$ cat config.mk
export PLATFORM = asap7
export DESIGN_NAME = imem_port_ctrl_flat
export DESIGN_NICKNAME = d
export VERILOG_FILES = /design/src/rtl/imem_port_ctrl_pkg.sv /design/src/rtl/imem_port_ctrl_if.sv /design/src/rtl/imem_port_ctrl_rr_arbiter.sv /design/src/rtl/imem_port_ctrl.sv /design/src/flat_wrapper.sv
export SDC_FILE = /design/constraint.sdc
export NUM_CORES = 1
export LEC_CHECK = 0
export ABC_CLOCK_PERIOD_IN_PS = 600
export BUFFER_PORTS_ARGS = -buffer_cell BUFx2_ASAP7_75t_R
export CAP_MARGIN = 20
export CORE_MARGIN = 1.2
export CORE_UTILIZATION = 49
export CORNER = WC
export DETAILED_ROUTE_END_ITERATION = 10
export MAX_ROUTING_LAYER = M5
export PLACE_DENSITY = 0.9
export SLEW_MARGIN = 40
export SYNTH_ARGS = -nofsm -noshare
export SYNTH_HDL_FRONTEND = slang
export SYNTH_SLANG_ARGS = --single-unit
$ cat constraint.sdc
# times in ps, capacitances in fF
create_clock -name clk -period 600 [get_ports clk]
set_clock_uncertainty 10 [all_clocks]
set_input_delay 30 -clock clk [delete_from_list [all_inputs] [get_ports clk]]
set_output_delay 30 -clock clk [all_outputs]
set_load 1 [all_outputs]
$ cat src/rtl/imem_port_ctrl_pkg.sv
// ---------------------------------------------------------------------------
// imem_ctrl_pkg
// Shared types and constants for the instruction-memory port controller:
// FSM state encoding, arbiter grant encoding, instruction size in bytes and
// the default NOP returned on a fetch error.
// ---------------------------------------------------------------------------
package imem_ctrl_pkg;

    typedef enum logic [1:0] {
        IDLE,
        FETCH,
        WRITE
    } state_t;

    typedef enum logic {
        GNT_FETCH,
        GNT_LOAD
    } grant_t;

    localparam int          BYTES_PER_INSN = 4;
    localparam logic [31:0] NOP_DEFAULT    = 32'h00000013;

endpackage

$ cat src/rtl/imem_port_ctrl_if.sv
// ---------------------------------------------------------------------------
// imem_port_ctrl_if
// Bundles the fetch request/response, loader write and memory-macro signals
// of the instruction-memory port controller.
//   slave  : controller view (takes requests, drives memory side)
//   master : environment view (fetch stage, loader and memory macro)
// Parameter ADDR_W : memory address width.
// ---------------------------------------------------------------------------
interface imem_port_ctrl_if #(
    parameter int ADDR_W = 10
);
    logic              fetch_req_valid;
    logic [31:0]       fetch_req_addr;
    logic              fetch_req_ready;
    logic              fetch_rsp_valid;
    logic [31:0]       fetch_rsp_instr;
    logic              fetch_rsp_err;

    logic              load_valid;
    logic [31:0]       load_addr;
    logic [7:0]        load_data;
    logic              load_ready;

    logic [ADDR_W-1:0] mem_addr;
    logic              mem_we;
    logic [7:0]        mem_wdata;
    logic [7:0]        mem_rdata;

    modport slave (
        input  fetch_req_valid, fetch_req_addr, load_valid, load_addr, load_data, mem_rdata,
        output fetch_req_ready, fetch_rsp_valid, fetch_rsp_instr, fetch_rsp_err,
               load_ready, mem_addr, mem_we, mem_wdata
    );

    modport master (
        output fetch_req_valid, fetch_req_addr, load_valid, load_addr, load_data, mem_rdata,
        input  fetch_req_ready, fetch_rsp_valid, fetch_rsp_instr, fetch_rsp_err,
               load_ready, mem_addr, mem_we, mem_wdata
    );

endinterface

$ cat src/rtl/imem_port_ctrl_rr_arbiter.sv
// ---------------------------------------------------------------------------
// imem_rr_arbiter
// Two-way round-robin arbiter between core fetch and program loader.
// On a tie the requester that was not granted last wins; last_grant resets
// to GNT_LOAD so fetch wins the first tie.
// Ports:
//   clk, rst             : clock, synchronous active-high reset
//   en                   : grants only issued while high
//   req_fetch, req_load  : request inputs
//   gnt_fetch, gnt_load  : one-hot (or zero) combinational grants
// ---------------------------------------------------------------------------
module imem_rr_arbiter
    import imem_ctrl_pkg::*;
(
    input  logic clk,
    input  logic rst,
    input  logic en,
    input  logic req_fetch,
    input  logic req_load,
    output logic gnt_fetch,
    output logic gnt_load
);

    grant_t last_grant;

    always_comb begin
        gnt_fetch = 1'b0;
        gnt_load  = 1'b0;
        if (en) begin
            if (req_fetch && (!req_load || last_grant == GNT_LOAD)) begin
                gnt_fetch = 1'b1;
            end else if (req_load) begin
                gnt_load = 1'b1;
            end
        end
    end

    always_ff @(posedge clk) begin
        if (rst) begin
            last_grant <= GNT_LOAD;
        end else if (gnt_fetch) begin
            last_grant <= GNT_FETCH;
        end else if (gnt_load) begin
            last_grant <= GNT_LOAD;
        end
    end

endmodule

$ cat src/rtl/imem_port_ctrl.sv
// ---------------------------------------------------------------------------
// imem_port_ctrl
// Shares a byte-wide, single-port instruction memory (1-cycle synchronous
// read) between core fetch (32-bit big-endian word read, 4 byte beats) and
// the program loader (single byte write).
// Ports:
//   clk, rst     : clock, synchronous active-high reset
//   bus (slave)  : fetch request/response, loader write, memory macro side
//   load_locked  : only with IMEM_LOAD_LOCK_EN; set by the first accepted
//                  in-range fetch, blocks loader writes until reset
// Optional feature macro: IMEM_LOAD_LOCK_EN
//
// state | meaning
// ------+----------------------------------------------------------------
// IDLE  | arbitrate; error fetches answered next cycle without leaving IDLE
// FETCH | issuing byte reads addr+0..addr+3, shifting returned bytes in
// WRITE | single cycle with the (possibly suppressed) write on the bus
// ---------------------------------------------------------------------------
module imem_port_ctrl
    import imem_ctrl_pkg::*;
#(
    parameter int          DEPTH    = 1024,
    parameter int          ADDR_W   = 10,
    parameter logic [31:0] NOP_INSN = NOP_DEFAULT
) (
    input  logic             clk,
    input  logic             rst,
    imem_port_ctrl_if.slave  bus
`ifdef IMEM_LOAD_LOCK_EN
    ,
    output logic             load_locked
`endif
);

    localparam logic [1:0]  LAST_BEAT = 2'(BYTES_PER_INSN - 1);
    localparam logic [32:0] DEPTH_33  = 33'(DEPTH);
    localparam logic [31:0] DEPTH_32  = 32'(DEPTH);

    state_t            state, state_d;
    logic [1:0]        beat, beat_d;
    logic [23:0]       asm_q, asm_d;
    logic [31:0]       instr_q, instr_d;
    logic              rsp_valid_q, rsp_valid_d;
    logic              rsp_err_q, rsp_err_d;
    logic              rsp_from_mem_q, rsp_from_mem_d;
    logic [ADDR_W-1:0] mem_addr_q, mem_addr_d;
    logic              mem_we_q, mem_we_d;
    logic [7:0]        mem_wdata_q, mem_wdata_d;

    logic gnt_fetch, gnt_load;
    logic fetch_oob, load_oob;
    logic write_blocked;
    logic [31:0] mem_instr;

    imem_rr_arbiter u_arb (
        .clk       (clk),
        .rst       (rst),
        .en        (state == IDLE),
        .req_fetch (bus.fetch_req_valid),
        .req_load  (bus.load_valid),
        .gnt_fetch (gnt_fetch),
        .gnt_load  (gnt_load)
    );

    // 33-bit check so addresses near 2^32 cannot wrap into range.
    assign fetch_oob = ({1'b0, bus.fetch_req_addr} + 33'd3) >= DEPTH_33;
    assign load_oob  = bus.load_addr >= DEPTH_32;

    // Last byte arrives in the response cycle itself, so it is spliced in
    // combinationally rather than costing another cycle of latency.
    assign mem_instr = {asm_q, bus.mem_rdata};

    always_comb begin
        state_d        = state;
        beat_d         = beat;
        asm_d          = asm_q;
        instr_d        = instr_q;
        rsp_valid_d    = 1'b0;
        rsp_err_d      = rsp_err_q;
        rsp_from_mem_d = 1'b0;
        mem_addr_d     = mem_addr_q;
        mem_we_d       = 1'b0;
        mem_wdata_d    = mem_wdata_q;

        if (rsp_from_mem_q) begin
            instr_d = mem_instr;
        end

        case (state)
            IDLE: begin
                if (gnt_fetch) begin
                    if (fetch_oob) begin
                        rsp_valid_d = 1'b1;
                        rsp_err_d   = 1'b1;
                        instr_d     = NOP_INSN;
                    end else begin
                        state_d    = FETCH;
                        beat_d     = '0;
                        mem_addr_d = bus.fetch_req_addr[ADDR_W-1:0];
                    end
                end else if (gnt_load) begin
                    state_d     = WRITE;
                    mem_addr_d  = bus.load_addr[ADDR_W-1:0];
                    mem_wdata_d = bus.load_data;
                    mem_we_d    = !load_oob && !write_blocked;
                end
            end
            FETCH: begin
                // Beat 0 has no data back yet; beats 1..3 capture bytes 0..2.
                if (beat != 2'd0) begin
                    asm_d = {asm_q[15:0], bus.mem_rdata};
                end
                if (beat == LAST_BEAT) begin
                    state_d        = IDLE;
                    rsp_valid_d    = 1'b1;
                    rsp_err_d      = 1'b0;
                    rsp_from_mem_d = 1'b1;
                end else begin
                    beat_d     = beat + 2'd1;
                    mem_addr_d = mem_addr_q + 1'b1;
                end
            end
            WRITE: begin
                state_d = IDLE;
            end
            default: begin
                state_d = IDLE;
            end
        endcase
    end

    always_ff @(posedge clk) begin
        if (rst) begin
            state          <= IDLE;
            beat           <= '0;
            asm_q          <= '0;
            instr_q        <= '0;
            rsp_valid_q    <= 1'b0;
            rsp_err_q      <= 1'b0;
            rsp_from_mem_q <= 1'b0;
            mem_addr_q     <= '0;
            mem_we_q       <= 1'b0;
            mem_wdata_q    <= '0;
        end else begin
            state          <= state_d;
            beat           <= beat_d;
            asm_q          <= asm_d;
            instr_q        <= instr_d;
            rsp_valid_q    <= rsp_valid_d;
            rsp_err_q      <= rsp_err_d;
            rsp_from_mem_q <= rsp_from_mem_d;
            mem_addr_q     <= mem_addr_d;
            mem_we_q       <= mem_we_d;
            mem_wdata_q    <= mem_wdata_d;
        end
    end

`ifdef IMEM_LOAD_LOCK_EN
    logic lock_q;

    always_ff @(posedge clk) begin
        if (rst) begin
            lock_q <= 1'b0;
        end else if (gnt_fetch && !fetch_oob) begin
            lock_q <= 1'b1;
        end
    end

    assign write_blocked = lock_q;
    assign load_locked   = lock_q;
`else
    assign write_blocked = 1'b0;
`endif

    assign bus.fetch_req_ready = gnt_fetch;
    assign bus.load_ready      = gnt_load;
    assign bus.fetch_rsp_valid = rsp_valid_q;
    assign bus.fetch_rsp_err   = rsp_err_q;
    assign bus.fetch_rsp_instr = rsp_from_mem_q ? mem_instr : instr_q;
    assign bus.mem_addr        = mem_addr_q;
    assign bus.mem_we          = mem_we_q;
    assign bus.mem_wdata       = mem_wdata_q;

endmodule
$ cat src/flat_wrapper.sv
// flat-port wrapper written by rule: the top's interface ports become plain ports
module imem_port_ctrl_flat import imem_ctrl_pkg::*;
#(
    parameter int          DEPTH    = 1024,
    parameter int          ADDR_W   = 10,
    parameter logic [31:0] NOP_INSN = NOP_DEFAULT
)
  (clk, rst, bus_fetch_req_valid, bus_fetch_req_addr, bus_load_valid, bus_load_addr, bus_load_data, bus_mem_rdata, bus_fetch_req_ready, bus_fetch_rsp_valid, bus_fetch_rsp_instr, bus_fetch_rsp_err, bus_load_ready, bus_mem_addr, bus_mem_we, bus_mem_wdata);
  imem_port_ctrl_if #(.ADDR_W(ADDR_W)) bus_i ();
  input  logic clk;
  input  logic rst;
  input wire logic [$bits(bus_i.fetch_req_valid)-1:0] bus_fetch_req_valid;
  input wire logic [$bits(bus_i.fetch_req_addr)-1:0] bus_fetch_req_addr;
  input wire logic [$bits(bus_i.load_valid)-1:0] bus_load_valid;
  input wire logic [$bits(bus_i.load_addr)-1:0] bus_load_addr;
  input wire logic [$bits(bus_i.load_data)-1:0] bus_load_data;
  input wire logic [$bits(bus_i.mem_rdata)-1:0] bus_mem_rdata;
  output wire logic [$bits(bus_i.fetch_req_ready)-1:0] bus_fetch_req_ready;
  output wire logic [$bits(bus_i.fetch_rsp_valid)-1:0] bus_fetch_rsp_valid;
  output wire logic [$bits(bus_i.fetch_rsp_instr)-1:0] bus_fetch_rsp_instr;
  output wire logic [$bits(bus_i.fetch_rsp_err)-1:0] bus_fetch_rsp_err;
  output wire logic [$bits(bus_i.load_ready)-1:0] bus_load_ready;
  output wire logic [$bits(bus_i.mem_addr)-1:0] bus_mem_addr;
  output wire logic [$bits(bus_i.mem_we)-1:0] bus_mem_we;
  output wire logic [$bits(bus_i.mem_wdata)-1:0] bus_mem_wdata;
  assign bus_i.fetch_req_valid = bus_fetch_req_valid;
  assign bus_i.fetch_req_addr = bus_fetch_req_addr;
  assign bus_i.load_valid = bus_load_valid;
  assign bus_i.load_addr = bus_load_addr;
  assign bus_i.load_data = bus_load_data;
  assign bus_i.mem_rdata = bus_mem_rdata;
  assign bus_fetch_req_ready = bus_i.fetch_req_ready;
  assign bus_fetch_rsp_valid = bus_i.fetch_rsp_valid;
  assign bus_fetch_rsp_instr = bus_i.fetch_rsp_instr;
  assign bus_fetch_rsp_err = bus_i.fetch_rsp_err;
  assign bus_load_ready = bus_i.load_ready;
  assign bus_mem_addr = bus_i.mem_addr;
  assign bus_mem_we = bus_i.mem_we;
  assign bus_mem_wdata = bus_i.mem_wdata;
  imem_port_ctrl #(.DEPTH(DEPTH), .ADDR_W(ADDR_W), .NOP_INSN(NOP_INSN)) u_core (.clk(clk), .rst(rst), .bus(bus_i));
endmodule
==> results of run 1 <==
==> worst max path at each step <==
stage                      startpoint                             endpoint  slack [ps]  cells past startpoint
2_1_floorplan  bus_fetch_req_addr[19]        u_core.instr_q[29]$_SDFF_PP0_           4                     10
3_3_place_gp    bus_fetch_req_addr[8]  u_core.bus.mem_addr[4]$_SDFFE_PP0P_         -22                     11
3_5_place_dp   bus_fetch_req_addr[19]  u_core.bus.mem_addr[3]$_SDFFE_PP0P_         -33                     11
4_1_cts         bus_fetch_req_addr[8]  u_core.bus.mem_addr[3]$_SDFFE_PP0P_          67                     11
5_1_grt         bus_fetch_req_addr[8]  u_core.bus.mem_addr[3]$_SDFFE_PP0P_          56                     11
6_report        bus_fetch_req_addr[8]  u_core.bus.mem_addr[3]$_SDFFE_PP0P_          61                     11
==> stage by stage <==
stage / hold slack (ps) / setup WS [ps]
finish: 5.83 / 61.4
global route: 5.69 / 55.8
CTS: 0.431 / 67.2
detailed placement: 74.3 / -33.4
global placement: 73.3 / -22.1
floorplan: 49.5 / 4.17
==> power by group <==
group / internal, mW / switching, mW
clock: 0.0612 / 0.0481
combinational: 0.0275 / 0.0232
sequential: 0.133 / 0.00264
==> sequential cells by signal, summed over array words and instances (netlist names) <==
register,count
u_core.bus.fetch_rsp_valid,1
u_core.u_arb.last_grant,1
u_core.bus.mem_wdata,8
u_core.instr_q,32
u_core.beat,2
u_core.bus.mem_addr,10
u_core.asm_q,24
u_core.rsp_from_mem_q,1
u_core.bus.mem_we,1
u_core.state,2
u_core.bus.fetch_rsp_err,1
==> synthesized netlist by cell type (3+ instances only) <==
cell type,count
NAND3x1,3
XOR2x2,7
AOI211x1,4
NAND2x1,53
AOI21x1,19
OR3x1,10
OA211x2,43
DFFHQNx1,83
OR4x1,12
BUFx2,67
AND5x1,6
AND3x1,14
OAI21x1,6
XNOR2x2,6
OA21x2,23
AND2x2,36
NOR2x1,11
OR2x2,8
AND4x1,21
AND3x2,30
AO21x1,46
OR5x1,4
AO33x2,4
INVx1,47
BUFx6f,5
==> critical path: stages <==
cell and delay [ps]:
BUFx2 27, AND4x1 53, AND4x2 65, BUFx2 36, NAND3x1 15, AO221x1 46, OR5x1 71, OR5x1 102
BUFx3 54, OR4x1 57, AO33x2 60
==> layout by cell type, fill, tap and decap left out, types with 10 or more instances in the layout <==
cell	n
AND2x2	36
AND3x1	14
AND3x2	30
AND4x1	21
AO21x1	45
AOI21x1	19
BUFx2	213
DFFHQNx1	82
INVx1	46
NAND2x1	53
NOR2x1	11
OA211x2	43
OA21x2	23
OR3x1	10
OR4x1	12
==> per-layer routing <==
| metal | wire (um) | vias up |
|---|---|---|
| M4 | 178 | 77 |
| M7 | 0 | - |
| M3 | 824 | 452 |
| M6 | 0 | 0 |
| M1 | - | 2328 |
| M2 | 562 | 3071 |
| M5 | 68 | 0 |
==> final cells by class <==
type / instances / area [um^2] / share of cell area
Multi-Input combinational cell: 375 / 38.7 / 0.441
Sequential cell: 83 / 24.2 / 0.276
Timing Repair Buffer: 228 / 17.5 / 0.199
Tap cell: 88 / 2.57 / 0.0292
Clock buffer: 13 / 2.20 / 0.0250
Inverter: 48 / 2.16 / 0.0246
Clock inverter: 3 / 0.554 / 0.00630
==> kinds of logic (layout without fill, tap and decap cells) <==
group / after synthesis / count (layout) / synth area share
compound gates: 150 / 150 / 0.230
buf+inv: 122 / 292 / 0.114
simple gates: 211 / 211 / 0.284
flops: 83 / 83 / 0.341
xor+xnor: 14 / 14 / 0.0318
==> what timing repair did <==
action / 4_1_cts / 5_1_grt
gates resized for setup: 0 / 0
hold buffers: 36 / 1
hold endpoints to repair: 26 / 1
==> flow_summary.ini, run 1 <==
[final_layout]
layout.nets = 829
layout-drive-gt1-share = 0.544
instances_no_fill = 838
num_antenna_cells = 0
syn_to_final_growth_pct = 23.7
finish.utilization = 0.617
final_area_um2 = 87.9
n_fill_cell = 655

[synth]
synth_top_cell_by_area = DFFHQNx1
ys_seq_area_frac = 0.341
synth_warnings = 1
synth_cell_type_count = 34
synth_top_area_share = 0.341
synth-main-ff-cell = DFFHQNx1
yosys-top-cells-area = DFFHQNx1 (34%), OA211x2 (7.1%), BUFx2 (6.9%)
ys_ff_latch = 83
avgSynthCellArea_um2 = 0.123
syn_nets = 664
async_reset_ff_frac = 0
netlist_area_um2 = 71.1
synthCells = 580

[timing]
relSlewSlack = 0.483
setup_viol_count_final = 0
rsz0062_at_grt = false
finalCritPeriodShare = 0.898
fmax_ghz = 1.86
final_hold_viol_count = 0
max_slew.worst_pin.slew_ps = 165
finalMaxSlewViolations = 0
layout_min_cycle_time_ps = 539
final.setup.tns_ps = 0

[floorplan]
design.die.area_um2 = 209
ios = 139
fp.dieW_um = 14.4
fp-row-count = 44
start_util = 0.499
core_area_um2 = 142
die_h_um = 14.4

[worst_setup_path]
r2r_end = u_core.bus.mem_addr[9]$_SDFFE_PP0P_
path_class = in2reg
cp_data_arrival_time_ps = 619
end_kind = register
rrSetupSlack_ps = 85
required_ps = 680
critPathMaxFanout = 9
start_kind = input port
worstRegToRegCells = 8
reg2reg_from = u_core.bus.mem_addr[0]$_SDFFE_PP0P_

[place]
gp_congestion = 0.626
dp_hpwl_mm = 1.22
io_buffers = 138
placed_area_um2 = 81.8
dp_cells = 781

[hold_path]
min_to = u_core.bus.fetch_rsp_err$_SDFFE_PP0P_
hp-start = rst
whs_path_depth = 3
hold_class = in2reg

[global_route]
grt_pass1_wl_mm = 2.63
busiest_layer = M2
grt_pass1_vias = 5755
grtUsagem3 = 0.195
track_usage = 0.122
grt_max_degree = 64
grt_use_m4 = 0.0361
grt.overflow.total = 0
grtUsagem2 = 0.199

[clock_tree]
cts_sinks = 83
clk_path_buf_depth = 2
insertion_delay_ps = 95
clk_pin_slew_ps = 41
cts_tree = done
cts-root-buf = BUFx4
cts_setup_buffers = 0
htreeDepth = 3
numCtsBuffers = 9

[route]
wl_per_cell_um = 1.95
antenna_left = 0
vias_per_cell = 7.07
vias = 5928
drt_first_pass_iters = 4
drt_wl_total_mm = 1.63
drtIter0Drc = 143
drc = 0

[run_status]
status = finished, final reports clean

[job]
drv_cap = 0

[power_and_ir_drop]
p_leak_nw = 1200
p_total_uw = 297
vdd_drop_max_mv = 1.72
power.density_nw_per_um2 = 3380
Power figures use the tool's default switching activity.
==> inputs of run 2 (changes only) <==
ABC_AREA = 1   (was unset)
CORE_UTILIZATION = 50   (was 49)
PLACE_DENSITY = 0.91   (was 0.9)
==> run 2 against run 1 <==
  * Core utilization shrank 1.4 points
  * Cell count grew 6.3%
  * Synthesized cell count is 14% higher
  * Fmax grew 8.9%
  * Register-to-register slack improved by 24 ps
  * Largest cell class unchanged
==> flow_summary.ini, run 2 <==
[run_status]
status = finished, final reports clean

[job]
drv_cap = 0

[synth]
syn_nets = 746
ys_seq_area_frac = 0.318
synthCells = 662
synth_top_cell_by_area = DFFHQNx1
synth_warnings = 1
async_reset_ff_frac = 0
synthTopCellsByCount = NAND2x1 (116), INVx1 (104), DFFHQNx1 (83)
avgSynthCellArea_um2 = 0.115
synth_top_area_share = 0.318
netlist_area_um2 = 76.1
synth_cell_type_count = 30
synth-main-ff-cell = DFFHQNx1
post-synth-top-count-cell = NAND2x1
ys_ff_latch = 83
yosys-top-cells-area = DFFHQNx1 (32%), NAND2x1 (13%), NOR2x1 (8.2%)

[clock_tree]
post_cts_resize_count = 0
htreeDepth = 3
clk_pin_slew_ps = 40
cts-root-buf = BUFx4
numCtsBuffers = 9
cts_sinks = 83
insertion_delay_ps = 93
cts_tree = done
clk_path_buf_depth = 2

[timing]
setup_viol_count_final = 0
finalMaxSlewViolations = 0
holdWs_ps = 4.20
rsz0062_at_grt = false
fmax_ghz = 2.02
final.setup.tns_ps = 0
max_slew.worst_pin.slew_ps = 176
relSlewSlack = 0.449
final_hold_viol_count = 0
fin_ws_ps = 105
finalCritPeriodShare = 0.825
layout_min_cycle_time_ps = 495

[global_route]
grt.overflow.total = 0
grt_pass1_vias = 5496
track_usage = 0.109
grt_max_degree = 45
grt_pass1_wl_mm = 2.38

[worst_setup_path]
required_ps = 560
cp_data_arrival_time_ps = 455
path_class = reg2out
worstRegToRegCells = 9
end_kind = output port
critPathMaxFanout = 42
start_kind = register

[floorplan]
die_h_um = 14.7
fp-row-count = 45
start_util = 0.511
ios = 139
fp.dieW_um = 14.7
design.die.area_um2 = 217
core_area_um2 = 149

[power_and_ir_drop]
p_leak_nw = 1080
vdd_drop_max_mv = 1.25
power.density_nw_per_um2 = 3050

[final_layout]
top_register = u_core.instr_q
final_cell_mix = BUFx2 (173), NAND2x1 (116), INVx1 (103)
layout.nets = 880
instances_no_fill = 891
largest_register_ffs = 32
n_fill_cell = 767
syn_to_final_growth_pct = 18.0
final_area_um2 = 89.8
num_antenna_cells = 0
final_common_cell = BUFx2
layout-drive-gt1-share = 0.387

[route]
vias = 5560
drt_first_pass_iters = 4
drtIter0Drc = 137
drc = 0
vias_per_cell = 6.24
drt_wl_total_mm = 1.48
antenna_left = 0
wl_per_cell_um = 1.66

[place]
pre_cts_slack_ps = 19.5
dp_cells = 844
gp_congestion = 0.617
dp_hpwl_mm = 1.17
placed_area_um2 = 85.6
io_buffers = 138

[hold_path]
whs_path_depth = 3
hold_class = in2reg
[run 2: logic make-up (layout without fill, tap and decap cells)]
family,after synthesis,count (layout),synth area share
buffers and inverters,157,296,0.112
XOR/XNOR,22,22,0.0466
AO/OA/AOI/OAI,124,124,0.179
flip-flops,83,83,0.318
AND/OR/NAND/NOR,276,276,0.345
[run 2: worst max-delay path: stages, from the launching register on]
cell and delay (ps):
DFFHQNx3 171, BUFx6f 78, NAND2x1 30, OA21x2 39, BUFx2 29
[run 2: final cells by class]
type | count | area [um^2] | share of cell area
Sequential cell | 83 | 24.2 | 0.270
Clock inverter | 4 | 0.365 | 0.00406
Multi-Input combinational cell | 422 | 43.4 | 0.483
Inverter | 104 | 4.58 | 0.0510
Tap cell | 90 | 2.62 | 0.0292
Clock buffer | 12 | 1.55 | 0.0172
Timing Repair Buffer | 176 | 13.1 | 0.146
[run 2: layer usage]
metal  vias to the layer above  track usage  routed length [um]
M2                        2842        0.174                 545
M5                           0       0.0305                  89
M4                          84       0.0262                 126
M6                           0            -                   0
M7                           -            -                   0
M1                        2339            -                   -
M3                         295        0.175                 719
[run 2: path summary, 6_finish.rpt]
path	slack, ps	end	from
min	4	u_core.instr_q[0]$_SDFF_PP0_	bus_mem_rdata[0]
max reg2reg	108	u_core.bus.mem_addr[9]$_SDFFE_PP0P_	u_core.state[1]$_SDFFE_PP0P_
min reg2reg	67	u_core.u_arb.last_grant$_SDFFE_PP1P_	u_core.u_arb.last_grant$_SDFFE_PP1P_
max	105	bus_fetch_rsp_instr[18]	u_core.rsp_from_mem_q$_SDFF_PP0_
[run 2: through the flow]
stage           util  power, mW
5_1_grt        0.603      0.281
4_1_cts        0.602      0.275
2_1_floorplan      -      0.174
6_report       0.603      0.274
3_5_place_dp   0.575      0.191
3_3_place_gp   0.575      0.190
[run 2: repair_timing]
action / 4_1_cts / 5_1_grt
setup buffers: 0 / 0
hold endpoints to repair: 19 / 2
hold buffers: 30 / 1
[run 2: report_power, final]
| part | internal [mW] | leakage (nW) | switching, mW |
|---|---|---|---|
| combinational | 0.0248 | 831 | 0.0279 |
| clock | 0.0408 | 33.6 | 0.0455 |
| sequential | 0.132 | 215 | 0.00148 |
==> inputs of run 3 (changes only) <==
ABC_CLOCK_PERIOD_IN_PS = 410   (was 600)
clock period = 410 ps   (was 600 ps; I/O delays follow)
==> run 3 against run 2 <==
  * The run now ends with negative setup slack unresolved
  * Count of clock-buffer cells in the layout up 1
  * Wire length up 37%
  * Non-clock buffer count up 120
  * Critical path type is now in2reg
  * First-iteration DRC count down 26%
  * Cell count up 14%
==> flow_summary.ini, run 3 (synthesized netlist as in run 2, its figures left out) <==
[route]
drt_first_pass_iters = 6
drtIter0Drc = 101
m2_length_um = 659
wl_per_cell_um = 2.01
wl_m4_um = 170
drt_wl_total_mm = 2.03
vias = 6511
antenna_left = 0
routed-wl-m3_mm = 1.06
vias_per_cell = 6.43
drc = 0

[hold_path]
hold_class = in2reg
min_to = u_core.bus.mem_addr[0]$_SDFFE_PP0P_
hp-start = bus_load_addr[0]
whs_path_depth = 5

[worst_setup_path]
reg2reg_from = u_core.bus.mem_addr[0]$_SDFFE_PP0P_
worstRegToRegCells = 10
slowest_delay_ps = 44
r2r_end = u_core.bus.mem_addr[8]$_SDFFE_PP0P_
end_kind = register
path_class = in2reg
cp_data_arrival_time_ps = 504
rrSetupSlack_ps = -17
crit_slowest_cell = BUFx3
start_kind = input port
critPathMaxFanout = 4
required_ps = 472
cp_cell_sequence = BUFx12f -> NAND2x2 -> NOR2x2 -> NAND2x2 -> NOR2x2 -> INVx2 -> OAI21x1 -> NAND2x1 -> NOR2x2 -> NAND2x1 -> NOR2x1 -> NAND2x1 -> OAI21x1 -> BUFx3 -> NAND3x2 -> OAI21x1 -> NOR2x1

[final_layout]
final_cell_mix = BUFx2 (234), INVx1 (98), NAND2x1 (93)
layout.nets = 1001
syn_to_final_growth_pct = 39.2
finish.utilization = 0.711
final_common_cell = BUFx2
largest_register_ffs = 32
n_fill_cell = 618
layout-drive-gt1-share = 0.515
top_register = u_core.instr_q
num_antenna_cells = 0

[clock_tree]
htreeDepth = 3
cts_tree = done
clk_pin_slew_ps = 40
cts_sinks = 83
numCtsBuffers = 9
cts-root-buf = BUFx4
clk_path_buf_depth = 2
insertion_delay_ps = 97

[job]
drv_cap = 0

[floorplan]
die_h_um = 14.7
fp.dieW_um = 14.7
ios = 139
core_area_um2 = 149
design.die.area_um2 = 217
start_util = 0.511
fp-row-count = 45

[timing]
relSlewSlack = 0.689
max_slew.worst_pin.slew_ps = 99.4
fin_ws_ps = -32.6
fmax_ghz = 2.26
rsz0062_at_grt = true
layout_min_cycle_time_ps = 443
holdWs_ps = 4.05
setup_viol_count_final = 47
finalCritPeriodShare = 1.08
final.setup.tns_ps = -597
finalMaxSlewViolations = 0
final_hold_viol_count = 0

[global_route]
grt_max_degree = 50
grt_pass1_vias = 6097
track_usage = 0.129
grt.overflow.total = 0
grt_pass1_wl_mm = 2.76

[power_and_ir_drop]
p_total_uw = 460
power.density_nw_per_um2 = 4340
p_leak_nw = 1420
vdd_drop_max_mv = 2.20

[place]
pre_cts_slack_ps = -138
dp_hpwl_mm = 1.25
io_buffers = 138
gp_congestion = 0.599

[run_status]
status = finished, violations left
failed_checks = negative setup slack
[run 3: changes by cell type in the layout (fill, tap and decap cells not counted), sizes merged]
cell,previous run,this run
INV,108,106
BUF,188,309
NAND3,10,11
CKINVDC,0,1
[run 3: final cells by class]
cell class / instances / area (um^2) / share of cell area
inverters: 104 / 4.67 / 0.0440
clock buffers: 13 / 2.11 / 0.0200
well taps: 90 / 2.62 / 0.0248
multi-input cells: 423 / 46.2 / 0.436
repair buffers: 296 / 25.5 / 0.241
flip-flops and latches: 83 / 24.2 / 0.229
clock inverters: 3 / 0.569 / 0.00537
[run 3: worst max path at each step]
stage / from / endpoint / slack (ps) / cells past startpoint
after detailed placement: bus_fetch_req_addr[9] / u_core.bus.mem_addr[9]$_SDFFE_PP0P_ / -138 / 15
after CTS: bus_fetch_req_addr[2] / u_core.bus.mem_addr[4]$_SDFFE_PP0P_ / -12 / 15
after global routing: bus_fetch_req_addr[8] / u_core.bus.mem_addr[6]$_SDFFE_PP0P_ / -40 / 17
final: bus_fetch_req_addr[8] / u_core.bus.mem_addr[8]$_SDFFE_PP0P_ / -33 / 17
after floorplan: bus_fetch_req_addr[10] / u_core.bus.mem_addr[9]$_SDFFE_PP0P_ / -64 / 14
after global placement: bus_fetch_req_addr[9] / u_core.bus.mem_addr[9]$_SDFFE_PP0P_ / -128 / 15
[run 3: layer usage]
metal	vias up	part of all wire	global-route usage
M2	3380	0.32	0.199
M5	0	0.068	0.0478
M7	-	0	-
M3	437	0.52	0.209
M4	115	0.084	0.0255
M6	0	0	-
M1	2579	-	-
[run 3: metrics by stage]
stage	instance area, um^2	cells
3_3_place_gp	92.1	915
5_1_grt	106	1012
4_1_cts	101	989
2_1_floorplan	77.0	662
3_5_place_dp	92.1	915
6_report	106	1012
[run 3: worst max-delay path, delay by kind of cell]
kind / cells / cell delay, ps
AND/OR/NAND/NOR: 11 / 326
AO/OA/AOI/OAI: 3 / 68
buffers and inverters: 3 / 83
[run 3: what timing repair did]
item                                    in CTS  in global routing
endpoints found under the setup margin      78                 80
hold buffers                                44                  0
pin swaps                                   37                 83
resized for setup                           47                 70
hold endpoints to repair                    33                  0
cloned                                       3                  4
setup buffers                               11                 20
[run 3: where the power goes]
group          total, mW  switching [mW]  internal, mW
clock network      0.157          0.0719        0.0853
registers          0.196         0.00222         0.194
logic              0.106          0.0515        0.0536
